### src/rtl/adder_result_display_if.sv
// Bus between the adder outputs and the result display stage.
// The master drives the adder result and the load request; the slave returns status and pins.
interface adder_result_display_if;
    logic [3:0] sum_in;
    logic       carry_in;
    logic       load;
    logic       busy;
    logic       done;
    logic [1:0] an;
    logic [6:0] seg;

    modport master (
        output sum_in,
        output carry_in,
        output load,
        input  busy,
        input  done,
        input  an,
        input  seg
    );

    modport slave (
        input  sum_in,
        input  carry_in,
        input  load,
        output busy,
        output done,
        output an,
        output seg
    );
endinterface

### src/rtl/adder_result_display.sv
// Captures the 5-bit adder result, converts it to two BCD digits with a sequential
// double-dabble engine, and scans them onto a 2-digit active-low 7-segment display.
module adder_result_display #(
    parameter int unsigned REFRESH_CNT = 50000
) (
    input  logic                  clk,
    input  logic                  rst,
    adder_result_display_if.slave bus
);
    localparam int unsigned VAL_W  = 5;
    localparam int unsigned BCD_W  = 8;
    localparam int unsigned DD_W   = BCD_W + VAL_W;
    localparam int unsigned CNT_W  = 3;
    localparam int unsigned SCAN_W = (REFRESH_CNT > 1) ? $clog2(REFRESH_CNT) : 1;

    localparam logic [CNT_W-1:0]  LAST_BIT = CNT_W'(VAL_W - 1);
    localparam logic [SCAN_W-1:0] SCAN_MAX = SCAN_W'(REFRESH_CNT - 1);

    localparam logic [1:0] AN_ONES   = 2'b10;
    localparam logic [1:0] AN_TENS   = 2'b01;
    localparam logic [1:0] AN_OFF    = 2'b11;
    localparam logic [6:0] SEG_BLANK = 7'b1111111;

    typedef enum logic [1:0] {
        IDLE    = 2'd0,
        CONVERT = 2'd1,
        LATCH   = 2'd2
    } state_t;

    state_t state_q;
    state_t state_d;

    logic [VAL_W-1:0]  shift_q;
    logic [BCD_W-1:0]  bcd_q;
    logic [CNT_W-1:0]  bit_cnt_q;
    logic [1:0]        tens_q;
    logic [3:0]        ones_q;
    logic [SCAN_W-1:0] scan_q;
    logic              sel_tens_q;
    logic              busy_q;
    logic              done_q;
    logic [1:0]        an_q;
    logic [6:0]        seg_q;

    logic              capture_c;
    logic              step_c;
    logic              latch_c;
    logic              busy_d;
    logic              done_d;
    logic [BCD_W-1:0]  bcd_adj_c;
    logic [DD_W-1:0]   dd_shifted_c;
    logic [1:0]        tens_d;
    logic [3:0]        ones_d;
    logic              sel_tens_d;
    logic [SCAN_W-1:0] scan_d;
    logic [1:0]        an_d;
    logic [6:0]        seg_d;

    function automatic logic [3:0] add3(input logic [3:0] nib);
        add3 = (nib >= 4'd5) ? nib + 4'd3 : nib;
    endfunction

    function automatic logic [6:0] seg_code(input logic [3:0] digit);
        case (digit)
            4'd0:    seg_code = 7'b1000000;
            4'd1:    seg_code = 7'b1111001;
            4'd2:    seg_code = 7'b0100100;
            4'd3:    seg_code = 7'b0110000;
            4'd4:    seg_code = 7'b0011001;
            4'd5:    seg_code = 7'b0010010;
            4'd6:    seg_code = 7'b0000010;
            4'd7:    seg_code = 7'b1111000;
            4'd8:    seg_code = 7'b0000000;
            4'd9:    seg_code = 7'b0010000;
            default: seg_code = SEG_BLANK;
        endcase
    endfunction

    // State register
    always_ff @(posedge clk) begin
        if (rst) begin
            state_q <= IDLE;
        end else begin
            state_q <= state_d;
        end
    end

    // Next-state logic; a load outside IDLE is simply not looked at
    always_comb begin
        state_d = state_q;
        case (state_q)
            IDLE:    if (bus.load) state_d = CONVERT;
            CONVERT: if (bit_cnt_q == '0) state_d = LATCH;
            LATCH:   state_d = IDLE;
            default: state_d = IDLE;
        endcase
    end

    // Per-state controls and next values of the registered status outputs
    always_comb begin
        capture_c = 1'b0;
        step_c    = 1'b0;
        latch_c   = 1'b0;
        busy_d    = 1'b0;
        done_d    = 1'b0;
        case (state_q)
            IDLE: begin
                capture_c = bus.load;
                busy_d    = bus.load;
            end
            CONVERT: begin
                step_c = 1'b1;
                busy_d = 1'b1;
            end
            LATCH: begin
                latch_c = 1'b1;
                done_d  = 1'b1;
            end
            default: begin
                busy_d = 1'b0;
            end
        endcase
    end

    // One double-dabble iteration: correct each nibble, then shift the pair left
    always_comb begin
        bcd_adj_c    = {add3(bcd_q[7:4]), add3(bcd_q[3:0])};
        dd_shifted_c = {bcd_adj_c, shift_q} << 1;
    end

    always_ff @(posedge clk) begin
        if (rst) begin
            shift_q   <= '0;
            bcd_q     <= '0;
            bit_cnt_q <= '0;
            tens_q    <= '0;
            ones_q    <= '0;
            busy_q    <= 1'b0;
            done_q    <= 1'b0;
        end else begin
            busy_q <= busy_d;
            done_q <= done_d;
            if (capture_c) begin
                shift_q   <= {bus.carry_in, bus.sum_in};
                bcd_q     <= '0;
                bit_cnt_q <= LAST_BIT;
            end else if (step_c) begin
                {bcd_q, shift_q} <= dd_shifted_c;
                if (bit_cnt_q != '0) begin
                    bit_cnt_q <= bit_cnt_q - CNT_W'(1);
                end
            end
            if (latch_c) begin
                tens_q <= bcd_q[5:4];
                ones_q <= bcd_q[3:0];
            end
        end
    end

    // Scan and pin drive are computed from next-cycle digits so a latch shows on the done edge
    always_comb begin
        tens_d     = latch_c ? bcd_q[5:4] : tens_q;
        ones_d     = latch_c ? bcd_q[3:0] : ones_q;
        scan_d     = (scan_q == SCAN_MAX) ? '0 : scan_q + SCAN_W'(1);
        sel_tens_d = (scan_q == SCAN_MAX) ? ~sel_tens_q : sel_tens_q;
        an_d       = AN_ONES;
        seg_d      = seg_code(ones_d);
        if (sel_tens_d) begin
            if (tens_d == 2'd0) begin
                an_d  = AN_OFF;
                seg_d = SEG_BLANK;
            end else begin
                an_d  = AN_TENS;
                seg_d = seg_code({2'b00, tens_d});
            end
        end
    end

    always_ff @(posedge clk) begin
        if (rst) begin
            scan_q     <= '0;
            sel_tens_q <= 1'b0;
            an_q       <= AN_ONES;
            seg_q      <= 7'b1000000;
        end else begin
            scan_q     <= scan_d;
            sel_tens_q <= sel_tens_d;
            an_q       <= an_d;
            seg_q      <= seg_d;
        end
    end

    assign bus.busy = busy_q;
    assign bus.done = done_q;
    assign bus.an   = an_q;
    assign bus.seg  = seg_q;

endmodule

### src/flat_wrapper.sv
// flat-port wrapper written by rule: the top's interface ports become plain ports
module adder_result_display_flat 
#(
    parameter int unsigned REFRESH_CNT = 50000
)
  (clk, rst, bus_sum_in, bus_carry_in, bus_load, bus_busy, bus_done, bus_an, bus_seg);
  adder_result_display_if bus_i ();
  input  logic clk;
  input  logic rst;
  input wire logic [$bits(bus_i.sum_in)-1:0] bus_sum_in;
  input wire logic [$bits(bus_i.carry_in)-1:0] bus_carry_in;
  input wire logic [$bits(bus_i.load)-1:0] bus_load;
  output wire logic [$bits(bus_i.busy)-1:0] bus_busy;
  output wire logic [$bits(bus_i.done)-1:0] bus_done;
  output wire logic [$bits(bus_i.an)-1:0] bus_an;
  output wire logic [$bits(bus_i.seg)-1:0] bus_seg;
  assign bus_i.sum_in = bus_sum_in;
  assign bus_i.carry_in = bus_carry_in;
  assign bus_i.load = bus_load;
  assign bus_busy = bus_i.busy;
  assign bus_done = bus_i.done;
  assign bus_an = bus_i.an;
  assign bus_seg = bus_i.seg;
  adder_result_display #(.REFRESH_CNT(REFRESH_CNT)) u_core (.clk(clk), .rst(rst), .bus(bus_i));
endmodule
### config.mk
export PLATFORM = ihp-sg13g2
export DESIGN_NAME = adder_result_display_flat
export DESIGN_NICKNAME = d
export VERILOG_FILES = /design/src/rtl/adder_result_display_if.sv /design/src/rtl/adder_result_display.sv /design/src/flat_wrapper.sv
export SDC_FILE = /design/constraint.sdc
export NUM_CORES = 1
export LEC_CHECK = 0
export ABC_AREA = 1
export BUFFER_PORTS_ARGS = -buffer_cell sg13g2_buf_2
export CAP_MARGIN = 10
export CORE_MARGIN = 20
export CORE_UTILIZATION = 45
export CTS_CLUSTER_SIZE = 8
export DETAILED_ROUTE_END_ITERATION = 8
export PLACE_DENSITY_LB_ADDON = 0.25
export SYNTH_ARGS = -nofsm -noshare
export SYNTH_HDL_FRONTEND = slang
export SYNTH_SLANG_ARGS = --single-unit
### constraint.sdc
create_clock -name clk -period 2.7 [get_ports clk]
set_input_delay 0.27 -clock clk [delete_from_list [all_inputs] [get_ports clk]]
set_output_delay 0.27 -clock clk [all_outputs]
set_load 0.005 [all_outputs]
Word-level counts from Yosys, hierarchy flattened
Memory sizes are Yosys's and may differ from the RTL's.
Index checks and enable logic that the tools add are counted.
{"block": "op_classes", "addsub": 4, "multipliers": 0, "div_mod_pow": 0, "n_lt_le_gt_ge": 2, "eq_ne": 8, "n_shift": 0, "muxes": 21, "n_bitwise": 2, "n_reduce_logical": 12}
{"op": "$pmux 7 s3", "count": 1}
{"op": "$add 16x1->16 const B", "count": 1}
{"op": "$eq 16x16->1 const B", "count": 1}
{"op": "$mux 7", "count": 2}
{"op": "$mux 3", "count": 4}
{"op": "$mux 5", "count": 2}
{"op": "$ge 4x3->1 const B", "count": 2}
{"op": "$mux 2", "count": 4}
{"op": "$mux 4", "count": 2}
{"op": "$eq 2x2->1 const B", "count": 3}
{"op": "$reduce_and 2->1", "count": 3}
{"op": "$reduce_or 2->1", "count": 3}
{"op": "$add 4x2->4 const B", "count": 1}
{"op": "$eq 2x1->1 const B", "count": 2}
{"op": "$logic_not 2->1", "count": 2}
{"op": "$mux 1", "count": 4}
{"op": "$pmux 2 s2", "count": 1}
{"op": "$reduce_bool 2->1", "count": 2}
{"op": "$add 3x2->3 const B", "count": 1}
{"op": "$logic_not 3->1", "count": 1}
{"op": "$reduce_bool 3->1", "count": 1}
{"op": "$sub 3x1->3 const B", "count": 1}
{"op": "$ne 2x1->1 const B", "count": 1}
{"op": "$ne 2x2->1 const B", "count": 1}
{"op": "other kinds (2)", "count": 3}
{"block": "word_totals", "regBits": 52, "latchBits": 0, "ramBits": 0, "romBits": 112, "inputBits": 8, "output_inout_bits": 11, "wordCells": 63, "memories": 1}
{"name": "(no name shown)", "depth": 16, "word_bits": 7, "rd": 1, "rd_ports_with_merged_regs": 0, "wr": 0, "line_no": "adder_result_display.sv:64", "text": "case (digit)"}

Logic depth before layout (Yosys ltp)
Gate-level depths: netlist of the first run.
{"block": "depth", "depth_word": 7, "ltp_mapped": 10, "depth_no_buf": 10}

Worst setup path after synthesis of the first run
Ideal clock, no wire load.
{"block": "synth_timing", "kind": "flip-flop to flip-flop", "start": "register u_core.scan_q[0]", "end": "register u_core.scan_q[15]", "t_arrival_ns": 1.152, "setup_slack_ns": 1.429, "path_stages_with_launch": 10, "path_buffers": 0, "synth_period_minus_slack_ns": 1.271, "path_cell_list": "dfrbpq_1 nand2_2 nor3_2 nand4_1 nor3_2 nand3_1 nor3_2 nand2_2 nand2b_2 nor2b_2"}
{"block": "synth_via", "elab_chain_cells": 2, "word_cells_on_any_way": 3, "cone_classes": "1 x add/sub; 1 x eq/ne; 1 x reduce/logical"}
{"item": "from (decl)", "line_no": "adder_result_display.sv:38", "text": "logic [SCAN_W-1:0] scan_q;"}
{"item": "from (signal assigned)", "line_no": "adder_result_display.sv:186", "text": "scan_q <= scan_d;"}
{"item": "parallel branches: the longest is 2 deep, another holds $add 16x1->16"}
Several ways; the timed one is not identified.
A chain may end at the register's enable or synchronous reset.

Worst setup path in the final report of the first run
Same ends and word-level chain as after synthesis.

==> run_results.csv, run 1 <==
group,metric,value,unit
floorplanning,rows,25,
drt,drt_wl_total,6180,um
finish,fillers,530,
synthesis,ys_ff_latch,52,
timing,fmax,688,MHz
synthesis,synth.top_cells.by_area,"dfrbpq_1, nor2_1, a21oi_1",
clocking,cts_resized,0,
synthesis,synth_top_area_share,59.0,%
synthesis,seq_area_frac_synth,59.0,%
grt,grt.overflow.total,0,
setup_path,start_kind,"flop",
placement,hpwl,4820,um
timing,fin_crit_sh,53.8,%
drt,wl_metal4,44,um
placement,place_congestion,0.486,
synthesis,syn_area,4320,um2
synthesis,ys.flop_type,"dfrbpq_1",
placement,postPlaceCellArea,4880,um2
pwr,seq_power_share,75.0,%
floorplanning,coreArea,9210,um2
setup_path,crit_path_end_kind,"flop",
drt,dr_wl_metal3,2510,um
pwr,p_switching,0.213,mW
clocking,cts_tree,"built",
floorplanning,fp.dieArea,19000,um2
grt,grt_pass1_vias,1862,
pwr,power.leakage,275,nW
drt,final_antenna_net_count,0,
finish,drive_above_1_share,9.69,%
setup_path,cp.required,2.82,ns
clocking,clock_latency,0.23,ns
drt,metal2_length,3620,um
floorplanning,taps,0,
timing,fin_hold_ws,0.245,ns
clocking,htree_num_levels,3,
timing,tns,0,ns
timing,drv_fanout,0,
flow_run,max-cap-violations,0,
pwr,p_per_area,283,nW/um2
clocking,hold_buffers,0,
clocking,cts_buffers,9,
floorplanning,initial_core_util,46.9,%
grt,antenna_found_initial,0,
finish,nNetsFinal,357,
grt,grt_max_degree,9,
pwr,p_clk_share,20.3,%
synthesis,synth_top_area_cell,"dfrbpq_1",
pwr,ir_worst_vdd,3.17,mV
timing,setup_violations,0,
timing,period_minus_slack,1.45,ns
pwr,power_frac_comb,4.7,%
drt,drt_pass1_iterations,4,
timing,hold_viol_final,0,
min_path,hold_path_class,"primary input to flop",
clocking,postCtsSetupBuffers,0,
grt,grt_first_pass_wirelength,10400,um
timing,worstMarginPinSlew,0.254,ns
finish,antenna_cells,0,
synthesis,syn_inst,265,
drt,viasPerCell,5.11,
pwr,swShare,15.0,%
drt,avgRoutedWirePerCell,17.6,um
clocking,path_clk_slew,0.05,ns
synthesis,synth_common_cells,"nor2_1, dfrbpq_1, inv_1, a21oi_1, nand2_1",
synthesis,yosys.cell_types.count,26,
drt,drcViolationCount,0,
synthesis,syn_area_per_cell,16.3,um2
floorplanning,dieWidth,138,um
timing,report.final.slew_viol_count,0,
setup_path,arrival,1.57,ns
timing,rsz0062_at_grt,"false",
placement,io_buffers,18,
clocking,cts.sinks,52,
finish,final_area,5030,um2
clocking,cts_root_buf,"buf_4",
floorplanning,io_pins,19,
synthesis,post-synth-top-count-cell,"nor2_1",
floorplanning,die_h,138,um
drt,drtIter0Drc,80,
outcome,status,"finished clean",
timing,worst_clock_skew,0.00516,ns
finish,area_growth,16.6,%
pwr,intPower,1.21,mW
drt,num_vias,1794,
timing,relSlewSlack,89.9,%
clocking,clockBufferDepth,2,
setup_path,crit_type,"flop to flop",
grt,grt_use_total,4.75,%
synthesis,yosysWarnings,1,
setup_path,crit_path_max_fanout,5,
==> flip-flops by register name (all words and copies together) (netlist names), 2 cells and up <==
register          cells
u_core.bit_cnt_q      3
u_core.bcd_q          8
u_core.scan_q        16
u_core.tens_q         2
u_core.state_q        2
u_core.shift_q        5
u_core.ones_q         4
u_core.bus.an         2
u_core.bus.seg        7
==> worst paths after layout <==
| path | from | to | slack [ns] | depth (start not counted) |
|---|---|---|---|---|
| worst max register to register | u_core.scan_q[0]$_SDFF_PP0_ | u_core.scan_q[15]$_SDFF_PP0_ | 1.25 | 9 |
| worst min register to register | u_core.scan_q[0]$_SDFF_PP0_ | u_core.scan_q[0]$_SDFF_PP0_ | 0.29 | 1 |
| worst max-delay path | u_core.scan_q[0]$_SDFF_PP0_ | u_core.scan_q[15]$_SDFF_PP0_ | 1.25 | 9 |
| worst min-delay path | bus_sum_in[0] | u_core.shift_q[0]$_SDFFE_PP0P_ | 0.25 | 3 |
==> power by group through the flow <==
stage	Sequential [mW]	Combinational [mW]	Clock, mW
floorplan	1.08	0.0472	0
global placement	1.08	0.0646	0
detailed placement	1.08	0.0660	0
CTS	1.07	0.0662	0.303
global route	1.07	0.0779	0.326
finish	1.07	0.0670	0.288
==> placed cells by master (no fill, tap or decap) <==
master    synthesis  final
nor3_2            3      3
buf_4             0      9
inv_1            34     38
a21o_1            1      1
nand2_1          17     17
nand2b_1          7      7
nor2b_2           1      1
o21ai_1          13     13
buf_1             5      9
a221oi_1          5      5
dfrbpq_1         52     52
and3_1            1      1
and2_1            1      1
buf_2             0     18
nand2b_2          1      1
tiehi             1     52
nor3_1           16     16
nand4_1           2      2
a21oi_1          24     24
nand3_1           5      5
nor2_1           56     56
nand3b_1          1      1
nand2_2           2      2
xor2_1            2      2
a22oi_1           6      6
nor2b_1           7      7
xnor2_1           1      1
nor4_1            1      1
==> through the flow <==
stage / instances / utilization (%) / setup slack [ns] / total power, mW
after detailed placement: 338 / 53.0 / 1.25 / 1.15
after global routing: 351 / 54.7 / 1.08 / 1.47
after global placement: 338 / 53.0 / 1.33 / 1.15
final: 351 / 54.7 / 1.25 / 1.42
after CTS: 351 / 54.7 / 1.23 / 1.43
after floorplan: 316 / - / 1.43 / 1.13
==> critical path, cell delays in order, from the launching register on <==
cell and delay, ns:
dfrbpq_1 0.21, nand2_2 0.08, nor3_2 0.15, nand4_1 0.21, nor3_2 0.16, nand3_1 0.17
nor3_2 0.16, nand2_2 0.08, nand2b_2 0.04, nor2b_2 0.09
==> cells by family after synthesis <==
logic type | after synthesis | synth area share [%]
other | 1 | 0.168
buffers and inverters | 39 | 5.13
and+or+nand+nor | 121 | 23.4
DFF | 52 | 59.0
AOI/OAI and AO/OA | 49 | 11.3
xor gates and xnor gates | 3 | 1.01
==> cell type report <==
cell class | instances | area (um2) | area share (%)
clock buffers | 9 | 131 | 2.60
inverters | 34 | 185 | 3.68
clock inverters | 4 | 21.8 | 0.433
tie cells | 52 | 377 | 7.50
multi-input cells | 173 | 1540 | 30.6
flip-flops and latches | 52 | 2550 | 50.6
repair buffers | 27 | 229 | 4.54
==> metal layers <==
layer	vias up	GRT usage, %	share of wire [%]
Metal1	1025	-	-
Metal2	752	12.7	59
Metal3	15	7.00	41
Metal4	2	0	0.71
Metal5	-	0	0.11
Power figures use the tool's default switching activity.
==> run 2: changes to the inputs <==
clock period = 1.3 ns   (was 2.7 ns; I/O delays follow)
==> run 2 against run 1 <==
Clock skew down 0.00060 ns. Utilization up 2.0 points. Via count rose by 3.8%. The run now ends with negative setup slack unresolved. Highest routed layer is now Metal4. Design area grew 3.7%. Global-route usage is 0.084 points lower.
==> run_results.csv, run 2 (synthesized netlist as in run 1, its figures left out) <==
group,metric,value,unit
outcome,status,"finished, violations left",
outcome,violations,"negative setup slack",
timing,drv_fanout,0,
finish,largest_register,"u_core.scan_q",
floorplanning,coreArea,9210,um2
flow_run,max-cap-violations,0,
grt,grt.overflow.total,0,
finish,mostFrequentLayoutCell,"nor2_1",
clocking,clockBufferDepth,2,
finish,antenna_cells,0,
drt,avgRoutedWirePerCell,17.1,um
drt,viasPerCell,5.08,
finish,largest_register_ff_count,16,
pwr,ir_worst_vdd,7.27,mV
grt,grt_first_pass_wirelength,10200,um
setup_path,critPathCapture,"u_core.scan_q[15]$_SDFF_PP0_",
timing,worst_clock_skew,0.00456,ns
timing,worstMarginPinSlew,0.216,ns
finish,layout.cells.non_filler,367,
setup_path,cp.required,1.42,ns
drt,drtIter0Drc,109,
timing,period_minus_slack,1.31,ns
clocking,clock_latency,0.23,ns
setup_path,rr_worst_depth,9,
clocking,path_clk_slew,0.05,ns
clocking,cts_tree,"built",
drt,metal2_length,3620,um
timing,worst_slack,-0.0114,ns
finish,final_area,5220,um2
setup_path,crit_path_start,"u_core.scan_q[0]$_SDFF_PP0_",
clocking,htree_num_levels,3,
clocking,cts.sinks,52,
setup_path,rr_endpoint,"u_core.scan_q[15]$_SDFF_PP0_",
grt,grt_max_degree,9,
timing,rsz0062_at_grt,"true",
finish,final_cell_mix,"nor2_1, tiehi, dfrbpq_1",
drt,final_antenna_net_count,0,
pwr,power.leakage,267,nW
timing,fin_crit_sh,101,%
floorplanning,io_pins,19,
finish,area_growth,20.9,%
grt,grt_use_total,4.66,%
setup_path,crit_path_end_kind,"flop",
drt,drt_pass1_iterations,4,
timing,setup_violations,1,
setup_path,arrival,1.43,ns
placement,postPlaceCellArea,4960,um2
setup_path,r2r-start,"u_core.scan_q[0]$_SDFF_PP0_",
setup_path,crit_path_max_fanout,4,
placement,hpwl,4750,um
drt,num_vias,1863,
clocking,cts_buffers,9,
timing,fmax,763,MHz
placement,dp.cells,348,
clocking,cts_root_buf,"buf_4",
setup_path,reg2reg_slack,-0.01,ns
floorplanning,fp.dieArea,19000,um2
setup_path,crit_type,"flop to flop",
floorplanning,initial_core_util,46.9,%
drt,wl_metal4,149,um
timing,hold_viol_final,0,
floorplanning,taps,0,
timing,relSlewSlack,91.4,%
floorplanning,die_h,138,um
placement,io_buffers,18,
min_path,hold_path_class,"primary input to flop",
finish,seqCellArea,2550,um2
floorplanning,rows,25,
pwr,finalPower,2.97,mW
finish,multi_input_area,1600,um2
min_path,min_from,"rst",
placement,place_congestion,0.488,
setup_path,start_kind,"flop",
grt,antenna_found_initial,0,
finish,fillers,522,
timing,report.final.slew_viol_count,0,
pwr,p_per_area,569,nW/um2
drt,dr_wl_metal3,2520,um
drt,drt_wl_total,6280,um
finish,nNetsFinal,373,
grt,grt_pass1_vias,1868,
finish,drive_above_1_share,14.2,%
floorplanning,dieWidth,138,um
drt,drcViolationCount,0,
## run 2: worst max-delay path, cell delays in order, from the launching register on
cell and delay [ns]:
dfrbpq_2 0.20, nand2_2 0.07, nor3_2 0.14, nand4_1 0.17
nor3_2 0.11, nand3_1 0.13, nor3_2 0.16, nand2_2 0.08
nand2b_2 0.03, nor2b_2 0.09
## run 2: timing repair
action | in CTS | in global routing
cloned | 0 | 0
setup endpoints to repair | 1 | 12
resized for setup | 2 | 14
hold buffers | 0 | 0
endpoints found under the hold margin | 0 | 0
setup buffers | 0 | 6
pin swaps | 2 | 5
## run 2: cell type report
type	count	share of cell area [%]
Clock buffer	9	2.50
Clock inverter	4	0.417
Inverter	34	3.58
Multi-Input combinational cell	173	30.6
Sequential cell	52	48.9
Tie cell	52	7.23
Timing Repair Buffer	43	6.81
## run 2: metal layers
metal   up-vias  part of all wire (%)  track usage (%)
Metal1     1064                     -                -
Metal2      768                    58             12.5
Metal3       31                    40             6.76
Metal4        0                   2.4            0.146
Metal5        -                     0                0
## run 2: how the worst min path moves through the flow
stage	cells past startpoint	endpoint
2_1_floorplan	1	u_core.tens_q[0]$_SDFF_PP0_
6_report	2	u_core.bus.seg[5]$_SDFF_PP0_
4_1_cts	2	u_core.ones_q[2]$_SDFF_PP0_
5_1_grt	2	u_core.bus.seg[5]$_SDFF_PP0_
3_5_place_dp	1	u_core.scan_q[0]$_SDFF_PP0_
3_3_place_gp	1	u_core.scan_q[0]$_SDFF_PP0_
## run 2: metrics by stage
| stage | setup slack (ns) | utilization [%] | setup TNS (ns) | hold slack (ns) |
|---|---|---|---|---|
| 6_report | -0.0114 | 56.7 | -0.0114 | 0.0669 |
| 5_1_grt | -0.101 | 56.7 | -0.478 | 0.0534 |
| 4_1_cts | 0.000287 | 55.5 | 0 | 0.0537 |
| 3_5_place_dp | 0.0172 | 53.8 | 0 | 0.275 |
| 3_3_place_gp | 0.0289 | 53.8 | 0 | 0.268 |
| 2_1_floorplan | 0.0293 | - | 0 | 0.194 |
## run 2: power by group
group          total, mW  switching (mW)  internal (mW)
Combinational      0.143          0.0944         0.0490
Clock              0.610           0.345          0.265
Sequential          2.22          0.0143           2.20
Total               2.97           0.453           2.52
==> run 3: changes to the inputs <==
clock period = 1.7 ns   (was 1.3 ns; I/O delays follow)
==> run 3 against run 2 <==
The flow now finishes without violations. Design area shrank 3.6%. Sequential cell count stayed put. Non-clock buffer count down 16.
==> run_results.csv, run 3 (synthesized netlist as in run 1, its figures left out) <==
group,metric,value,unit
finish,nNetsFinal,357,
finish,antenna_cells,0,
timing,worst_clock_skew,0.00261,ns
clocking,path_clk_slew,0.05,ns
finish,final_cell_mix,"nor2_1, dfrbpq_1, tiehi",
clocking,cts_root_buf,"buf_4",
pwr,power.leakage,280,nW
finish,layout.cells.non_filler,351,
timing,hold_viol_final,0,
placement,io_buffers,18,
grt,antenna_found_initial,0,
floorplanning,dieWidth,138,um
drt,avgRoutedWirePerCell,17.2,um
setup_path,start_kind,"flop",
clocking,htree_num_levels,3,
setup_path,cp.required,1.81,ns
pwr,finalPower,2.26,mW
clocking,clockBufferDepth,2,
clocking,cts_resized,0,
placement,postPlaceCellArea,4880,um2
flow_run,max-cap-violations,0,
timing,rsz0062_at_grt,"false",
timing,report.final.slew_viol_count,0,
setup_path,critPathTopFamily,"simple AND/OR/NAND/NOR gates",
grt,grt_first_pass_wirelength,10100,um
setup_path,rr_worst_depth,9,
floorplanning,rows,25,
clocking,cts_buffers,9,
setup_path,path_buf_inv,0,
setup_path,cp_common_cell,"nor3_2",
timing,fmax,685,MHz
floorplanning,initial_core_util,46.9,%
finish,largest_register_ff_count,16,
grt,grt.overflow.total,0,
finish,largest_register,"u_core.scan_q",
drt,drt_pass1_iterations,4,
timing,tns,0,ns
drt,num_vias,1787,
floorplanning,die_h,138,um
grt,grt_pass1_vias,1833,
drt,viasPerCell,5.09,
pwr,ir_worst_vdd,2.93,mV
setup_path,crit_path_max_fanout,5,
finish,final_area,5030,um2
setup_path,slowest_stage,"nand4_1",
timing,fin_hold_ws,0.106,ns
finish,drive_above_1_share,9.69,%
timing,relSlewSlack,89.5,%
setup_path,worst_path_largest_cell_delay,0.21,ns
clocking,postCtsSetupBuffers,0,
grt,grt_max_degree,9,
timing,setup_violations,0,
setup_path,path_cells,"nand2_2, nor3_2, nand4_1, nor3_2, nand3_1, nor3_2, nand2_2, nand2b_2, nor2b_2",
min_path,hold_depth,2,
clocking,cts.sinks,52,
placement,place_congestion,0.488,
floorplanning,io_pins,19,
placement,hpwl,4670,um
timing,drv_fanout,0,
clocking,clock_latency,0.23,ns
setup_path,cp_num_cells,9,
timing,period_minus_slack,1.46,ns
floorplanning,coreArea,9210,um2
pwr,p_per_area,448,nW/um2
timing,worstMarginPinSlew,0.265,ns
setup_path,arrival,1.57,ns
outcome,status,"finished clean",
grt,grt_use_total,4.60,%
drt,drt_wl_total,6020,um
floorplanning,taps,0,
floorplanning,fp.dieArea,19000,um2
clocking,hold_buffers,0,
drt,final_antenna_net_count,0,
setup_path,crit_path_end_kind,"flop",
finish,mostFrequentLayoutCell,"nor2_1",
min_path,hold_path_class,"primary input to flop",
clocking,cts_tree,"built",
placement,dp.cells,338,
timing,fin_crit_sh,85.8,%
drt,drcViolationCount,0,
drt,drtIter0Drc,73,
finish,area_growth,16.6,%
setup_path,crit_type,"flop to flop",
-- run 3: final timing paths --
| kind | startpoint | to | slack (ns) |
|---|---|---|---|
| worst max-delay path | u_core.scan_q[0]$_SDFF_PP0_ | u_core.scan_q[15]$_SDFF_PP0_ | 0.24 |
| worst min-delay path | rst | u_core.ones_q[0]$_SDFF_PP0_ | 0.11 |
| worst max register to register | u_core.scan_q[0]$_SDFF_PP0_ | u_core.scan_q[15]$_SDFF_PP0_ | 0.24 |
| worst min register to register | u_core.scan_q[0]$_SDFF_PP0_ | u_core.scan_q[0]$_SDFF_PP0_ | 0.28 |
-- run 3: area by class of cell --
cell class	instances	area [um2]
Clock inverter	4	21.8
Clock buffer	9	131
Fill cell	509	4170
Tie cell	52	377
Timing Repair Buffer	27	229
Sequential cell	52	2550
Inverter	34	185
Multi-Input combinational cell	173	1540
-- run 3: through the flow --
stage,worst slack (ns),utilization (%)
2_1_floorplan,0.429,-
3_3_place_gp,0.335,53.0
3_5_place_dp,0.253,53.0
4_1_cts,0.239,54.7
5_1_grt,0.0794,54.7
6_report,0.241,54.7
-- run 3: worst register-to-register path: cells and delay by family (launching register included) --
kind             cells  stage delay [ns]
flip-flops           1             0.20
AND/OR/NAND/NOR      9             1.14
-- run 3: where the power goes --
group	switching, mW	internal (mW)
sequential	0.0108	1.68
combinational	0.0704	0.0344
clock	0.255	0.202
-- run 3: per-layer routing --
metal   track usage (%)  wire length (um)  up-vias
Metal5                0                 0        -
Metal4                0                94        0
Metal3             6.80              2470       24
Metal2             12.3              3460      737
Metal1                -                 -     1026
